<file path="src/rtl/uart_arb_pkg.sv">
// Shared state encodings and index helpers for the UART TX arbiter.
package uart_arb_pkg;

  localparam logic [1:0] ST_IDLE = 2'd0;
  localparam logic [1:0] ST_SEND = 2'd1;
  localparam logic [1:0] ST_WAIT = 2'd2;

  // Increment a requester index with an explicit wrap at n-1, so a
  // non-power-of-two requester count never lands on an unused index.
  function automatic logic [3:0] wrap_inc(input logic [3:0] idx, input int n);
    int i;
    i = int'(idx);
    if (i >= n - 1) return 4'd0;
    return 4'(i + 1);
  endfunction

endpackage

</file>
<file path="src/rtl/uart_tx_arbiter_if.sv">
// Byte-stream handshake bundle: NUM_REQ requester lanes in, one UART TX lane out.
interface uart_tx_arbiter_if #(
  parameter int NUM_REQ = 4
);
  logic [NUM_REQ*8-1:0] req_data;
  logic [NUM_REQ-1:0]   req_valid;
  logic [NUM_REQ-1:0]   req_last;
  logic [NUM_REQ-1:0]   req_ready;
  logic [7:0]           tx_data;
  logic                 tx_valid;
  logic                 tx_ready;

  // Arbiter side.
  modport slave (
    input  req_data, req_valid, req_last, tx_ready,
    output req_ready, tx_data, tx_valid
  );

  // Byte sources plus serializer side.
  modport master (
    output req_data, req_valid, req_last, tx_ready,
    input  req_ready, tx_data, tx_valid
  );
endinterface

</file>
<file path="src/rtl/uart_rr_pick.sv">
// Rotating-priority picker: lowest valid index at or after rr_ptr, wrapping.
module uart_rr_pick #(
  parameter int NUM_REQ = 4,
  parameter int IDW     = $clog2(NUM_REQ)
) (
  input  logic [NUM_REQ-1:0] req_valid,
  input  logic [IDW-1:0]     rr_ptr,
  output logic               any_valid,
  output logic [IDW-1:0]     winner
);
  localparam int W2 = 2 * NUM_REQ;

  logic [W2-1:0] dbl;
  logic [W2-1:0] mask;
  logic [W2-1:0] masked;

  // Lower copy keeps only bits >= rr_ptr; upper copy supplies the wrap-around.
  always_comb begin
    dbl       = {req_valid, req_valid};
    mask      = ~((W2'(1) << rr_ptr) - W2'(1));
    masked    = dbl & mask;
    any_valid = |req_valid;
    winner    = '0;
    for (int j = W2 - 1; j >= 0; j--)
      if (masked[j]) winner = IDW'(j % NUM_REQ);
  end
endmodule

</file>
<file path="src/rtl/uart_tx_arbiter.sv">
// Packet-granular round-robin arbiter sharing one UART TX byte port.
module uart_tx_arbiter
  import uart_arb_pkg::*;
#(
  parameter int NUM_REQ        = 4,
  parameter int TIMEOUT_CYCLES = 1024,
  parameter int IDW            = $clog2(NUM_REQ)
) (
  input  logic             clk,
  input  logic             rst_n,
  uart_tx_arbiter_if.slave bus,
  output logic [IDW-1:0]   grant_id,
  output logic             busy,
  output logic             timeout_err
);
  localparam int CW = (TIMEOUT_CYCLES == 0) ? 1 : $clog2(TIMEOUT_CYCLES + 1);
  localparam logic [CW-1:0] T_LAST = CW'((TIMEOUT_CYCLES == 0) ? 0 : TIMEOUT_CYCLES - 1);

  logic [1:0]     state_q, state_d;
  logic [IDW-1:0] rr_ptr_q, rr_ptr_d;
  logic [IDW-1:0] owner_q, owner_d;
  logic           last_q, last_d;
  logic [7:0]     tx_data_q, tx_data_d;
  logic           tx_valid_q, tx_valid_d;
  logic [CW-1:0]  cnt_q, cnt_d;
  logic           timeout_err_q, timeout_err_d;
  logic           run_q;

  logic           any_valid;
  logic [IDW-1:0] winner;

  uart_rr_pick #(.NUM_REQ(NUM_REQ), .IDW(IDW)) u_pick (
    .req_valid (bus.req_valid),
    .rr_ptr    (rr_ptr_q),
    .any_valid (any_valid),
    .winner    (winner)
  );

  // Next-state, handshake and counter logic; req_ready is at most one-hot.
  always_comb begin
    state_d       = state_q;
    rr_ptr_d      = rr_ptr_q;
    owner_d       = owner_q;
    last_d        = last_q;
    tx_data_d     = tx_data_q;
    tx_valid_d    = tx_valid_q;
    cnt_d         = cnt_q;
    timeout_err_d = 1'b0;
    bus.req_ready = '0;
    case (state_q)
      ST_IDLE: begin
        if (run_q && any_valid) begin
          bus.req_ready[winner] = 1'b1;
          tx_data_d  = bus.req_data[int'(winner)*8 +: 8];
          tx_valid_d = 1'b1;
          owner_d    = winner;
          last_d     = bus.req_last[winner];
          state_d    = ST_SEND;
        end
      end
      ST_SEND: begin
        if (bus.tx_ready) begin
          tx_valid_d = 1'b0;
          if (last_q) begin
            rr_ptr_d = IDW'(wrap_inc(4'(owner_q), NUM_REQ));
            state_d  = ST_IDLE;
          end else begin
            cnt_d   = '0;
            state_d = ST_WAIT;
          end
        end
      end
      ST_WAIT: begin
        if (run_q && bus.req_valid[owner_q]) begin
          bus.req_ready[owner_q] = 1'b1;
          tx_data_d  = bus.req_data[int'(owner_q)*8 +: 8];
          tx_valid_d = 1'b1;
          last_d     = bus.req_last[owner_q];
          state_d    = ST_SEND;
        end else if (TIMEOUT_CYCLES != 0 && cnt_q == T_LAST) begin
          timeout_err_d = 1'b1;
          rr_ptr_d      = IDW'(wrap_inc(4'(owner_q), NUM_REQ));
          state_d       = ST_IDLE;
        end else if (TIMEOUT_CYCLES != 0) begin
          cnt_d = cnt_q + CW'(1);
        end
      end
      default: state_d = ST_IDLE;
    endcase
  end

  // State registers; async reset abandons any packet in flight.
  always_ff @(posedge clk or negedge rst_n) begin
    if (!rst_n) begin
      state_q       <= ST_IDLE;
      rr_ptr_q      <= '0;
      owner_q       <= '0;
      last_q        <= 1'b0;
      tx_data_q     <= '0;
      tx_valid_q    <= 1'b0;
      cnt_q         <= '0;
      timeout_err_q <= 1'b0;
      run_q         <= 1'b0;
    end else begin
      state_q       <= state_d;
      rr_ptr_q      <= rr_ptr_d;
      owner_q       <= owner_d;
      last_q        <= last_d;
      tx_data_q     <= tx_data_d;
      tx_valid_q    <= tx_valid_d;
      cnt_q         <= cnt_d;
      timeout_err_q <= timeout_err_d;
      run_q         <= 1'b1;
    end
  end

  assign bus.tx_data  = tx_data_q;
  assign bus.tx_valid = tx_valid_q;
  assign grant_id     = owner_q;
  assign busy         = (state_q != ST_IDLE);
  assign timeout_err  = timeout_err_q;
endmodule

</file>
<file path="src/flat_wrapper.sv">
// flat-port wrapper written by rule: the top's interface ports become plain ports
module uart_tx_arbiter_flat import uart_arb_pkg::*;
#(
  parameter int NUM_REQ        = 4,
  parameter int TIMEOUT_CYCLES = 1024,
  parameter int IDW            = $clog2(NUM_REQ)
)
  (clk, rst_n, grant_id, busy, timeout_err, bus_req_data, bus_req_valid, bus_req_last, bus_tx_ready, bus_req_ready, bus_tx_data, bus_tx_valid);
  uart_tx_arbiter_if #(.NUM_REQ(NUM_REQ)) bus_i ();
  input  logic clk;
  input  logic rst_n;
  output logic [IDW-1:0] grant_id;
  output logic busy;
  output logic timeout_err;
  input wire logic [$bits(bus_i.req_data)-1:0] bus_req_data;
  input wire logic [$bits(bus_i.req_valid)-1:0] bus_req_valid;
  input wire logic [$bits(bus_i.req_last)-1:0] bus_req_last;
  input wire logic [$bits(bus_i.tx_ready)-1:0] bus_tx_ready;
  output wire logic [$bits(bus_i.req_ready)-1:0] bus_req_ready;
  output wire logic [$bits(bus_i.tx_data)-1:0] bus_tx_data;
  output wire logic [$bits(bus_i.tx_valid)-1:0] bus_tx_valid;
  assign bus_i.req_data = bus_req_data;
  assign bus_i.req_valid = bus_req_valid;
  assign bus_i.req_last = bus_req_last;
  assign bus_i.tx_ready = bus_tx_ready;
  assign bus_req_ready = bus_i.req_ready;
  assign bus_tx_data = bus_i.tx_data;
  assign bus_tx_valid = bus_i.tx_valid;
  uart_tx_arbiter #(.NUM_REQ(NUM_REQ), .TIMEOUT_CYCLES(TIMEOUT_CYCLES), .IDW(IDW)) u_core (.clk(clk), .rst_n(rst_n), .bus(bus_i), .grant_id(grant_id), .busy(busy), .timeout_err(timeout_err));
endmodule
</file>
<file path="config.mk">
export PLATFORM = ihp-sg13g2
export DESIGN_NAME = uart_tx_arbiter_flat
export DESIGN_NICKNAME = d
export VERILOG_FILES = /design/src/rtl/uart_arb_pkg.sv /design/src/rtl/uart_tx_arbiter_if.sv /design/src/rtl/uart_rr_pick.sv /design/src/rtl/uart_tx_arbiter.sv /design/src/flat_wrapper.sv
export SDC_FILE = /design/constraint.sdc
export NUM_CORES = 1
export LEC_CHECK = 0
export BUFFER_PORTS_ARGS = -buffer_cell sg13g2_buf_2
export CORE_MARGIN = 20
export CORE_UTILIZATION = 55
export CTS_CLUSTER_SIZE = 7
export DETAILED_ROUTE_END_ITERATION = 8
export PLACE_DENSITY = 0.82
export REMOVE_ABC_BUFFERS = 1
export SKIP_CTS_REPAIR_TIMING = 1
export SYNTH_ARGS = -nofsm -noshare
export SYNTH_HDL_FRONTEND = slang
export SYNTH_SLANG_ARGS = --single-unit
export TNS_END_PERCENT = 50
</file>
<file path="constraint.sdc">
create_clock -name clk -period 1.7 [get_ports clk]
set_clock_uncertainty 0.2 [all_clocks]
set_input_delay 0.17 -clock clk [delete_from_list [all_inputs] [get_ports clk]]
set_output_delay 0.17 -clock clk [all_outputs]
set_load 0.03 [all_outputs]
</file>
---- Word-level counts from Yosys, hierarchy flattened ----
Cells that the tools add are included.
W data, S select, Z words.
word-level totals
  bits in registers ....................... 29
  output and inout bits ................... 17
  logic and storage cells ................. 110
operators by class
  $add $sub $neg .......................... 3
  order comparisons ....................... 5
  equality and inequality tests ........... 12
  shift operators ......................... 3
  multiplexer cells ....................... 60
  bitwise gates (word level) .............. 2
  reduce and logical (&&, ||, !) cells .... 16
operator list
  cell                     count
  $shiftx A32 B6 Y8        2
  $mux W11                 4
  $mux W2                  20
  $pmux W11 S2             1
  $mux W1                  20
  $mux W8                  2
  $pmux W8 S2              1
  $add A11 B1 Y11 const B  1
  $eq A11 B10 Y1 const B   1
  $reduce_and A5 Y1        2
  $and A8 B8 Y8            1
  $mux W4                  2
  $ne A2 B1 Y1 const B     4
  $ne A2 B2 Y1 const B     4
  $not A8 Y8               1
  $pmux W4 S2              1
  $shl A1 B2 Y8 const A    1
  $sub A8 B2 Y8 const B    1
  $bmux W1 S2              3
  $lt A2 B3 Y1 const B     2
  $pmux W2 S3              1
  $reduce_and A3 Y1        2
  $reduce_bool A2 Y1       3
  $demux W1 S2             2
  other kinds (15)         19

---- Longest topological paths before layout ----
Gate-level depths: netlist of run 1.
  depth in word-level cells ............... 18
  gate-level depth with buffers ........... 8
  gate-level depth less buffers ........... 5

---- Modules after synthesis ----
From an unflattened synthesis of run 1, not the netlist that was laid out.
unflattened totals
  cells, all modules ...................... 212
  area total of the unflattened synthesis .. 3674.1 um2
modules (own cells, without submodules)
  module           instances  cells each  area each (um2)
  uart_tx_arbiter  1          198         3543.4
  uart_rr_pick     1          14          130.6

---- Worst setup path after synthesis of run 1 ----
Ideal clock, no wire load.
  path type ............................... flip-flop to flip-flop
  from .................................... register u_core.owner_q[0] (netlist: u_core.grant_id[0])
  to ...................................... register u_core.cnt_q[6]
  setup time .............................. 0.122 ns
  data arrival time ....................... 1.207 ns
  data required time ...................... 1.378 ns
  setup slack ............................. 0.171 ns
  stages on the path, launching flop included .. 9
  buffers on the path ..................... 3
  clock period less this slack ............ 1.529 ns
  cell sequence ........................... dfrbpq_1 -> buf_8 -> mux4_1 -> a21o_1 -> buf_4 -> a22oi_1 -> buf_8 -> o21ai_1 -> mux2_1
on the way
  longest elaborated chain between the ends .. 5
ends and longest elaborated chain
  what                                RTL line                source
  start: declaration                  uart_tx_arbiter.sv:21   logic [IDW-1:0] owner_q, owner_d;
  start signal: assignment            uart_tx_arbiter.sv:107  owner_q <= owner_d;
  $bmux W1 S2                         uart_tx_arbiter.sv:74   if (run_q && bus.req_valid[owner_q]) begin
  $mux W1 (not written as such)       uart_tx_arbiter.sv:74
  $logic_and A1 B1 Y1                 uart_tx_arbiter.sv:74
  $ne A2 B2 Y1 (no source line)       -
  $reduce_and A5 Y1 (no source line)  -
  end signal: assignment              uart_tx_arbiter.sv:111  cnt_q <= cnt_d;
  end: declaration                    uart_tx_arbiter.sv:25   logic [CW-1:0] cnt_q, cnt_d;
No other way between the ends. The select of a mux whose other input is x is not followed.
A chain may end at the register's enable or synchronous reset.

---- Final worst setup path of run 1 ----
  from .................................... register u_core.rr_ptr_q[0]
  to ...................................... output port bus_req_ready[3]
on the way
  longest elaborated chain between the ends .. 18
  elaborated cells between the ends (all ways) .. 19
  classes of those cells .................. add/sub: 1; order compare: 2; shift: 1; mux: 12; bitwise: 2; reduce/logical: 1
ends and longest elaborated chain
  what                                                                RTL line                source
  start: declaration                                                  uart_tx_arbiter.sv:20   logic [IDW-1:0] rr_ptr_q, rr_ptr_d;
  start signal: assignment                                            uart_tx_arbiter.sv:106  rr_ptr_q <= rr_ptr_d;
  $shl A1 B2 Y8 *                                                     uart_rr_pick.sv:20      mask = ~((W2'(1) << rr_ptr) - W2'(1));
  $sub A8 B2 Y8 *                                                     uart_rr_pick.sv:20
  $not A8 Y8 *                                                        uart_rr_pick.sv:20
  $and A8 B8 Y8 *                                                     uart_rr_pick.sv:21      masked = dbl & mask;
  $mux W2 (7 in a row)                                                uart_rr_pick.sv:25      if (masked[j]) winner = IDW'(j % NUM_REQ);
  $mux W2 *                                                           uart_rr_pick.sv:25
  $lt A2 B3 Y1 (not written as such) or $ge A2 B1 Y1 (tied branches)  uart_tx_arbiter.sv:53   bus.req_ready[winner] = 1'b1;
  $logic_and A1 B1 Y1 (not written as such)                           uart_tx_arbiter.sv:53
  $mux W1 (not written as such)                                       uart_tx_arbiter.sv:53
  $demux W1 S2 *                                                      uart_tx_arbiter.sv:53
  $mux W4 *                                                           uart_tx_arbiter.sv:52   if (run_q && any_valid) begin
  $pmux W4 S2 *                                                       uart_tx_arbiter.sv:50   case (state_q)
  end: declaration                                                    flat_wrapper.sv:19      output wire logic [$bits(bus_i.req_ready)-1:0] bus_req_ready;
Mark *: on every way between the ends. The rest lies on a longest branch, timed or not.

==> run_results.csv, run 1 <==
group,metric,value,unit
floorplan,dieArea,0.01506,mm^2
job,cap_violations,0,
power_and_ir_drop,powerDensity,705.3,mW/mm^2
setup_path,cp_top_family,"simple AND/OR/NAND/NOR gates",
timing,setup_viol,0,
drt,firstDrtPassIters,4,
setup_path,critPathSlowestCell,"dfrbpq_1",
floorplan,rows,21,
setup_path,worst-path-buf-inv,1,
floorplan,taps,0,
global_route,first_global_vias,1949,
power_and_ir_drop,netSwitchingFraction,0.3084,
placed_design,preCtsSetupSlack,0.1228,ns
setup_path,start_kind,"flop",
drt,routedWlPerCell,27.66,um
setup_path,worstPathMaxFanout,5,
timing,worst_slew_pin_slew,0.3066,ns
drt,drt_iter0_drc,73,
floorplan,die_w,122.7,um
global_route,antenna_found_initial,0,
timing,drv_slew,0,
floorplan,core,0.006554,mm^2
clock_tree,cts_buffers,9,
final_layout,final_net_count,329,
timing,finalCritPeriodShare,0.9694,
synthesis,syn_inst,203,
drt,totalWireLength,7938,um
synthesis,synth_seq_area_share,0.3774,
power_and_ir_drop,p_leak,159.2,nW
global_route,gr-total-overflow,0,
synthesis,ys_types,30,
timing,drv_fanout,0,
power_and_ir_drop,ir_drop,6.295,mV
power_and_ir_drop,pwr-share-seq,0.414,
final_layout,fillers,298,
timing,setup_tns,0,ns
setup_path,crit_arrival,1.28,ns
clock_tree,clk_pin_slew,0.04,ns
power_and_ir_drop,clock_power_share,0.117,
power_and_ir_drop,p_switching,0.0009802,W
setup_path,path_class,"flop to output pin",
final_layout,areaGrowthSynthToFinish,19.71,%
setup_path,slowest_delay,0.22,ns
final_layout,final_area,0.004507,mm^2
clock_tree,cts_root_buffer,"buf_4",
power_and_ir_drop,pwr-share-comb,0.469,
floorplan,ios,60,
floorplan,die_h,122.7,um
global_route,grt_pass1_wl,12750,um
setup_path,ff2ff_setup_slack,0.16,ns
clock_tree,clock_sinks,29,
floorplan,start_util,0.5745,
clock_tree,clk_latency,0.22,ns
synthesis,yosys.area.top_type_share,0.3774,
setup_path,end_kind,"output pin",
clock_tree,tritoncts,"done",
placed_design,dp.cells,270,
synthesis,yosysWarnings,1,
clock_tree,cts-htree-levels,3,
placed_design,place_area,0.004304,mm^2
global_route,grt_max_degree,9,
placed_design,gp_congestion,0.5776,
placed_design,place_hpwl,6305,um
synthesis,synth_area_leaders,"dfrbpq_1, mux4_1, a21o_1",
timing,period_minus_slack,1.648,ns
min_path,hold_path.class,"input pin to flop",
synthesis,syn_area,0.003765,mm^2
timing,slew_headroom,0.8777,
final_layout,utilization,0.6877,
drt,dr_total_vias,1810,
clock_tree,clockBufferDepth,2,
setup_path,cp.required,1.33,ns
synthesis,synth.largest_area_cell,"dfrbpq_1",
setup_path,cp_cell_sequence,"and2_1, a22oi_1, nand4_1, nand2b_1, o21ai_1, buf_2",
drt,drc,0,
synthesis,synth_seq_cells,29,
timing,layout_setup_ws,0.05207,ns
global_route,grt_usage,0.07434,
timing,fmax,606.8,MHz
power_and_ir_drop,intPower,0.002198,W
final_layout,diodes,0,
drt,ant_nets,0,
outcome,outcome,"finished, final reports clean",
placed_design,portBuffers,59,
timing,hold_viol,0,
drt,via_per_inst,6.307,
timing,rsz0062_at_grt,"true",
synthesis,syn_avg_cell_area,18.55,um^2
final_layout,instances_no_fill,287,
final_layout,drive_above_1_share,0.2718,
registers in the layout, indices dropped and copies added (netlist names):
signal,flops
u_core.bus.tx_data,8
u_core.bus.tx_valid,1
u_core.cnt_q,11
u_core.grant_id,2
u_core.last_q,1
u_core.rr_ptr_q,2
u_core.run_q,1
u_core.state_q,2
u_core.timeout_err,1
metal layers:
layer   wire [um]  global-route usage  part of all wire
Metal3       3630              0.1181              0.46
Metal4        250            0.001854             0.031
Metal2       4057              0.1860              0.51
Metal5          0                   0                 0
worst paths after layout:
kind,end,cells after the start,start
setup / recovery,bus_req_ready[3],6,u_core.rr_ptr_q[0]
hold / removal,u_core.state_q[0],4,bus_tx_ready
setup reg to reg,u_core.bus.tx_data[7],7,u_core.rr_ptr_q[0]
hold reg to reg,u_core.cnt_q[10],1,u_core.cnt_q[10]
max in group asynchronous,u_core.bus.tx_data[4],3,rst_n
min in group asynchronous,u_core.rr_ptr_q[1],2,rst_n
worst register-to-register path: stages, from the launching register on:
cell      delay, ns
dfrbpq_1       0.22
and2_1         0.10
a22oi_1        0.08
nand4_1        0.22
buf_1          0.12
buf_2          0.13
mux4_1         0.23
a21o_1         0.11
layout by cell type (no fill, tap or decap):
master,Yosys,final
tiehi,1,1
mux4_1,19,19
nand4_1,1,1
dlygate4sd3_1,0,1
nand3_1,12,12
nand2b_1,4,4
and3_2,1,2
a22oi_1,3,3
o21ai_1,15,15
nand2_1,10,10
and3_1,2,1
dfrbpq_1,29,29
and4_1,1,1
nand2b_2,3,3
a21oi_1,5,5
nor2_1,2,2
nand3b_1,2,2
a21o_1,19,19
nor3_1,7,6
nor4_1,3,3
buf_1,5,23
buf_4,2,9
nor3_2,1,2
and2_1,13,13
inv_1,10,13
buf_2,5,62
mux2_1,12,12
xor2_1,1,1
or2_1,5,5
nor2b_1,8,8
area by class of cell:
type                       instances  area [um^2]  share of cell area
multi-input combinational        149         2132              0.4730
tie                                1        7.258            0.001610
clock inverter                     3        16.33            0.003623
sequential                        29         1421              0.3152
inverter                          10        54.43             0.01208
clock buffer                       9        130.6             0.02899
timing repair buffer              86        745.7              0.1655
power by group through the flow:
stage	clock, W	combinational, W	sequential (W)
after floorplan	0	0.000930	0.00146
after global placement	0	0.00145	0.00132
after detailed placement	0	0.00147	0.00132
after CTS	0.000376	0.00148	0.00132
after global routing	0.000407	0.00160	0.00134
final	0.000371	0.00149	0.00132
metrics by stage:
step / power [W] / hold slack [ns]
after floorplan: 0.002391 / 0.05447
after global placement: 0.002763 / 0.06782
after detailed placement: 0.002798 / 0.07904
after CTS: 0.003172 / 0.006414
after global routing: 0.003346 / 0.02751
final: 0.003179 / 0.01503
Yosys cell counts:
cell type / instances
tiehi: 1
a22oi_1: 3
and4_1: 1
mux4_1: 19
nand3_1: 12
nor2_1: 2
buf_1: 5
nor2b_1: 8
buf_4: 2
a21oi_1: 5
buf_2: 5
and2_1: 13
xor2_1: 1
dfrbpq_1: 29
and3_2: 1
inv_1: 10
a21o_1: 19
mux2_1: 12
nand2b_2: 3
or2_1: 5
buf_8: 2
nor3_1: 7
and3_1: 2
nand3b_1: 2
nand4_1: 1
nand2_1: 10
o21ai_1: 15
nand2b_1: 4
nor4_1: 3
nor3_2: 1
kinds of logic (layout without fill, tap and decap cells):
family / Yosys count / after routing / share of synthesized area
xor gates and xnor gates: 1 / 1 / 0.003856
muxes: 31 / 31 / 0.2501
and+or+nand+nor: 75 / 75 / 0.1894
buffers and inverters: 24 / 108 / 0.05639
AOI/OAI and AO/OA: 42 / 42 / 0.1209
DFF: 29 / 29 / 0.3774
other: 1 / 1 / 0.001928
Note: power is estimated with default switching activity, not from simulation.
==> run 2, diff against run 1 <==
- SETUP_SLACK_MARGIN: default -> 0.3
- SLEW_MARGIN: default -> 20
==> run_results.csv, run 2 (same netlist as run 1, synthesis figures left out) <==
group,metric,value,unit
outcome,outcome,"finished, final reports clean",
timing,rsz0062_at_grt,"true",
clock_tree,clock_sinks,29,
floorplan,taps,0,
setup_path,slowest_delay,0.22,ns
final_layout,top_register,"u_core.cnt_q",
clock_tree,cts-htree-levels,3,
global_route,grt_pass1_wl,12750,um
drt,totalWireLength,8575,um
final_layout,drive_above_1_share,0.3234,
drt,dr_wl_metal4,246,um
global_route,gr-total-overflow,0,
floorplan,core,0.006554,mm^2
global_route,first_global_vias,1949,
setup_path,cp_top_family,"simple AND/OR/NAND/NOR gates",
setup_path,path_class,"flop to output pin",
min_path,min_from,"bus_tx_ready",
clock_tree,clk_latency,0.22,ns
clock_tree,cts_buffers,9,
global_route,grt_usage,0.07434,
clock_tree,clk_pin_slew,0.04,ns
timing,hold_viol,0,
drt,via_per_inst,6.320,
setup_path,rr_startpoint,"u_core.rr_ptr_q[0]",
drt,dr_total_vias,1915,
timing,setup_viol,0,
floorplan,die_w,122.7,um
drt,firstDrtPassIters,4,
floorplan,die_h,122.7,um
power_and_ir_drop,p_leak,151.1,nW
timing,slew_headroom,0.8769,
final_layout,final_common_cell,"buf_2",
drt,drt_iter0_drc,82,
final_layout,utilization,0.7279,
drt,wl_metal2,4565,um
global_route,antenna_found_initial,0,
placed_design,gp_congestion,0.5776,
final_layout,diodes,0,
floorplan,rows,21,
setup_path,critPathSlowestCell,"nand4_1",
final_layout,areaGrowthSynthToFinish,26.70,%
setup_path,worst-path-buf-inv,1,
setup_path,crit_arrival,1.27,ns
drt,routedWlPerCell,28.30,um
timing,period_minus_slack,1.638,ns
placed_design,portBuffers,59,
power_and_ir_drop,powerDensity,713.0,mW/mm^2
job,cap_violations,0,
clock_tree,cts_root_buffer,"buf_4",
setup_path,end_kind,"output pin",
setup_path,start_kind,"flop",
final_layout,largest_reg_flops,11,
global_route,grt_max_degree,9,
clock_tree,clockBufferDepth,2,
clock_tree,tritoncts,"done",
min_path,hold_path.class,"input pin to flop",
floorplan,start_util,0.5745,
final_layout,final_net_count,345,
timing,fmax,610.6,MHz
drt,dr_wl_metal3,3762,um
placed_design,place_hpwl,6305,um
drt,drc,0,
timing,drv_slew,0,
timing,drv_fanout,0,
final_layout,final_cell_mix,"buf_2, buf_1, dfrbpq_1, mux4_1, a21o_1",
floorplan,ios,60,
timing,worst_slew_pin_slew,0.3087,ns
drt,ant_nets,0,
setup_path,cp.required,1.33,ns
floorplan,dieArea,0.01506,mm^2
power_and_ir_drop,ir_drop,7.037,mV
setup_path,cp_cell_sequence,"and2_1, a22oi_1, nand4_1, nand2b_2, o21ai_1, buf_2",
timing,finalCritPeriodShare,0.9634,
setup_path,ff2ff_setup_slack,0.21,ns
setup_path,worstPathMaxFanout,5,
setup_path,startpoint,"u_core.rr_ptr_q[0]",
timing,setup_tns,0,ns
## run 2: cell types whose count changed in the layout (fill, tap and decap cells not counted), sizes merged
cell | before | now
buf | 94 | 110
## run 2: area by class of cell
| cell class | instances | area [um^2] |
|---|---|---|
| multi-input cells | 149 | 2146 |
| fillers | 273 | 1784 |
| flip-flops and latches | 29 | 1430 |
| repair buffers | 102 | 985.2 |
| clock buffers | 9 | 130.6 |
| inverters | 10 | 54.43 |
| clock inverters | 3 | 16.33 |
| tie cells | 1 | 7.258 |
## run 2: worst paths after layout
path | endpoint | cells after the start
worst min-delay path | u_core.state_q[0] | 4
worst max register to register | u_core.bus.tx_data[7] | 7
min in group asynchronous | u_core.rr_ptr_q[1] | 2
worst max-delay path | bus_req_ready[3] | 6
max in group asynchronous | u_core.bus.tx_data[3] | 3
worst min register to register | u_core.cnt_q[10] | 1
## run 2: power by group
part	total, W	switching (W)	internal [W]
Combinational	0.00170	0.000762	0.000940
Clock	0.000373	0.000175	0.000199
Sequential	0.00133	0.000107	0.00122
## run 2: worst register-to-register path: stages (launching register included)
cell	delay, ns
dfrbpq_2	0.21
and2_1	0.09
a22oi_1	0.08
nand4_1	0.22
buf_1	0.15
buf_8	0.10
mux4_1	0.21
a21o_1	0.11
## run 2: through the flow
step	total power (W)	hold slack (ns)	instances	worst slack, ns	instance area (um^2)
global route	0.003563	0.01837	303	-0.008837	4770
global placement	0.002763	0.06782	270	0.1441	4304
finish	0.003401	0.01890	303	0.06228	4770
floorplan	0.002391	0.05447	189	-0.1792	3607
detailed placement	0.002798	0.07904	270	0.1228	4304
CTS	0.003172	0.006414	282	-0.01192	4451
## run 2: metal layers
layer / global-route usage / part of all wire
Metal5: 0 / 0
Metal2: 0.1860 / 0.53
Metal4: 0.001854 / 0.029
Metal3: 0.1181 / 0.44
==> run 3, diff against run 2 <==
- CELL_PAD_IN_SITES_DETAIL_PLACEMENT: default -> 0
- CELL_PAD_IN_SITES_GLOBAL_PLACEMENT: default -> 1
- CORE_UTILIZATION: 55 -> 47
- PLACE_DENSITY: 0.82 -> default
- PLACE_DENSITY_LB_ADDON: default -> 0.1
- clock period: 1.7 -> 2.1 ns (I/O delays scaled with it)
==> run_results.csv, run 3 (same netlist as run 1, synthesis figures left out) <==
group,metric,value,unit
setup_path,critPathSlowestCell,"nor3_1",
final_layout,largest_reg_flops,11,
drt,routedWlPerCell,27.24,um
timing,drv_fanout,0,
setup_path,end_kind,"output pin",
global_route,grt_usage,0.06576,
clock_tree,clk_latency,0.22,ns
final_layout,top_register,"u_core.cnt_q",
drt,dr_wl_metal3,3458,um
outcome,outcome,"finished, final reports clean",
timing,setup_tns,0,ns
final_layout,diodes,0,
floorplan,ios,60,
floorplan,start_util,0.5071,
job,cap_violations,0,
drt,drc,0,
final_layout,drive_above_1_share,0.2796,
clock_tree,tritoncts,"done",
floorplan,core,0.007425,mm^2
setup_path,path_class,"flop to output pin",
floorplan,rows,22,
power_and_ir_drop,ir_drop,5.046,mV
timing,slew_headroom,0.8510,
floorplan,die_w,129.5,um
timing,drv_slew,0,
power_and_ir_drop,powerDensity,570.9,mW/mm^2
floorplan,dieArea,0.01677,mm^2
global_route,first_global_vias,1864,
placed_design,portBuffers,59,
timing,fmax,566.2,MHz
final_layout,final_common_cell,"buf_2",
placed_design,gp_congestion,0.5990,
final_layout,final_area,0.004451,mm^2
setup_path,crit_arrival,1.36,ns
clock_tree,cts_buffers,9,
drt,firstDrtPassIters,4,
setup_path,worstPathMaxFanout,7,
global_route,grt_max_degree,9,
drt,wl_metal2,4068,um
final_layout,fillers,397,
floorplan,taps,0,
final_layout,areaGrowthSynthToFinish,18.22,%
min_path,hold_path.class,"input pin to flop",
timing,setup_viol,0,
floorplan,die_h,129.5,um
clock_tree,clockBufferDepth,2,
timing,rsz0062_at_grt,"true",
drt,via_per_inst,6.176,
global_route,gr-total-overflow,0,
clock_tree,cts_root_buffer,"buf_4",
drt,drt_iter0_drc,83,
power_and_ir_drop,p_leak,211.4,nW
drt,dr_total_vias,1723,
clock_tree,clock_sinks,29,
final_layout,final_cell_mix,"buf_2, dfrbpq_1, mux4_1, a21o_1, o21ai_1",
timing,worst_slew_pin_slew,0.3736,ns
drt,totalWireLength,7600,um
clock_tree,cts-htree-levels,3,
timing,layout_setup_ws,0.3338,ns
global_route,antenna_found_initial,0,
timing,finalCritPeriodShare,0.8411,
final_layout,final_net_count,321,
clock_tree,clk_pin_slew,0.04,ns
drt,ant_nets,0,
placed_design,place_hpwl,6112,um
timing,period_minus_slack,1.766,ns
placed_design,place_area,0.004284,mm^2
setup_path,cp.required,1.69,ns
placed_design,preCtsSetupSlack,0.4376,ns
setup_path,start_kind,"flop",
global_route,grt_pass1_wl,11740,um
drt,dr_wl_metal4,73,um
timing,hold_viol,0,
setup_path,ff2ff_setup_slack,0.47,ns
setup_path,slowest_delay,0.31,ns
setup_path,cp_cell_sequence,"or2_1, nor3_1, nand2b_1, o21ai_1, buf_2",
-- run 3: changes by cell type in the layout (fill, tap and decap cells not counted), sizes merged --
cell / delta
buf: -24
-- run 3: worst max-delay path, delay by kind of cell (launching register included) --
family / cells / cell delay (ns)
compound gates: 1 / 0.12
buf+inv: 1 / 0.14
flops: 1 / 0.23
simple gates: 3 / 0.65
-- run 3: final cells by class --
type | instances | area, um^2 | share of cell area
clock buffers | 9 | 130.6 | 0.02935
repair buffers | 78 | 696.7 | 0.1565
multi-input cells | 149 | 2125 | 0.4774
tie cells | 1 | 7.258 | 0.001631
flip-flops and latches | 29 | 1421 | 0.3192
inverters | 10 | 54.43 | 0.01223
clock inverters | 3 | 16.33 | 0.003669
-- run 3: final timing paths --
| path | from | to | cells after the start |
|---|---|---|---|
| setup reg to reg | u_core.state_q[1] | u_core.bus.tx_data[7] | 6 |
| hold / removal | bus_tx_ready | u_core.state_q[0] | 4 |
| hold reg to reg | u_core.cnt_q[10] | u_core.cnt_q[10] | 1 |
| setup / recovery | u_core.state_q[1] | bus_req_ready[3] | 5 |
| min in group asynchronous | rst_n | u_core.bus.tx_data[1] | 2 |
| max in group asynchronous | rst_n | u_core.timeout_err | 4 |
-- run 3: where the power goes --
| part | internal, W | switching [W] |
|---|---|---|
| combinational | 0.000628 | 0.000547 |
| clock | 0.000161 | 0.000136 |
| sequential | 0.000978 | 0.0000911 |
| total | 0.00177 | 0.000774 |
-- run 3: stage by stage --
stage	power, W	utilization	hold WS, ns	instances
after floorplan	0.001936	-	0.05447	189
after global placement	0.002249	0.5770	0.07122	266
after detailed placement	0.002253	0.5770	0.07383	266
after CTS	0.002557	0.5968	-0.02887	278
after global routing	0.002683	0.5995	0.08716	279
final	0.002541	0.5995	0.05645	279
-- run 3: metal layers --
layer,GRT usage,share of wire,vias to the layer above
Metal4,0,0.0096,0
Metal5,0,0,-
Metal1,-,-,936
Metal3,0.1109,0.46,17
Metal2,0.1577,0.54,770
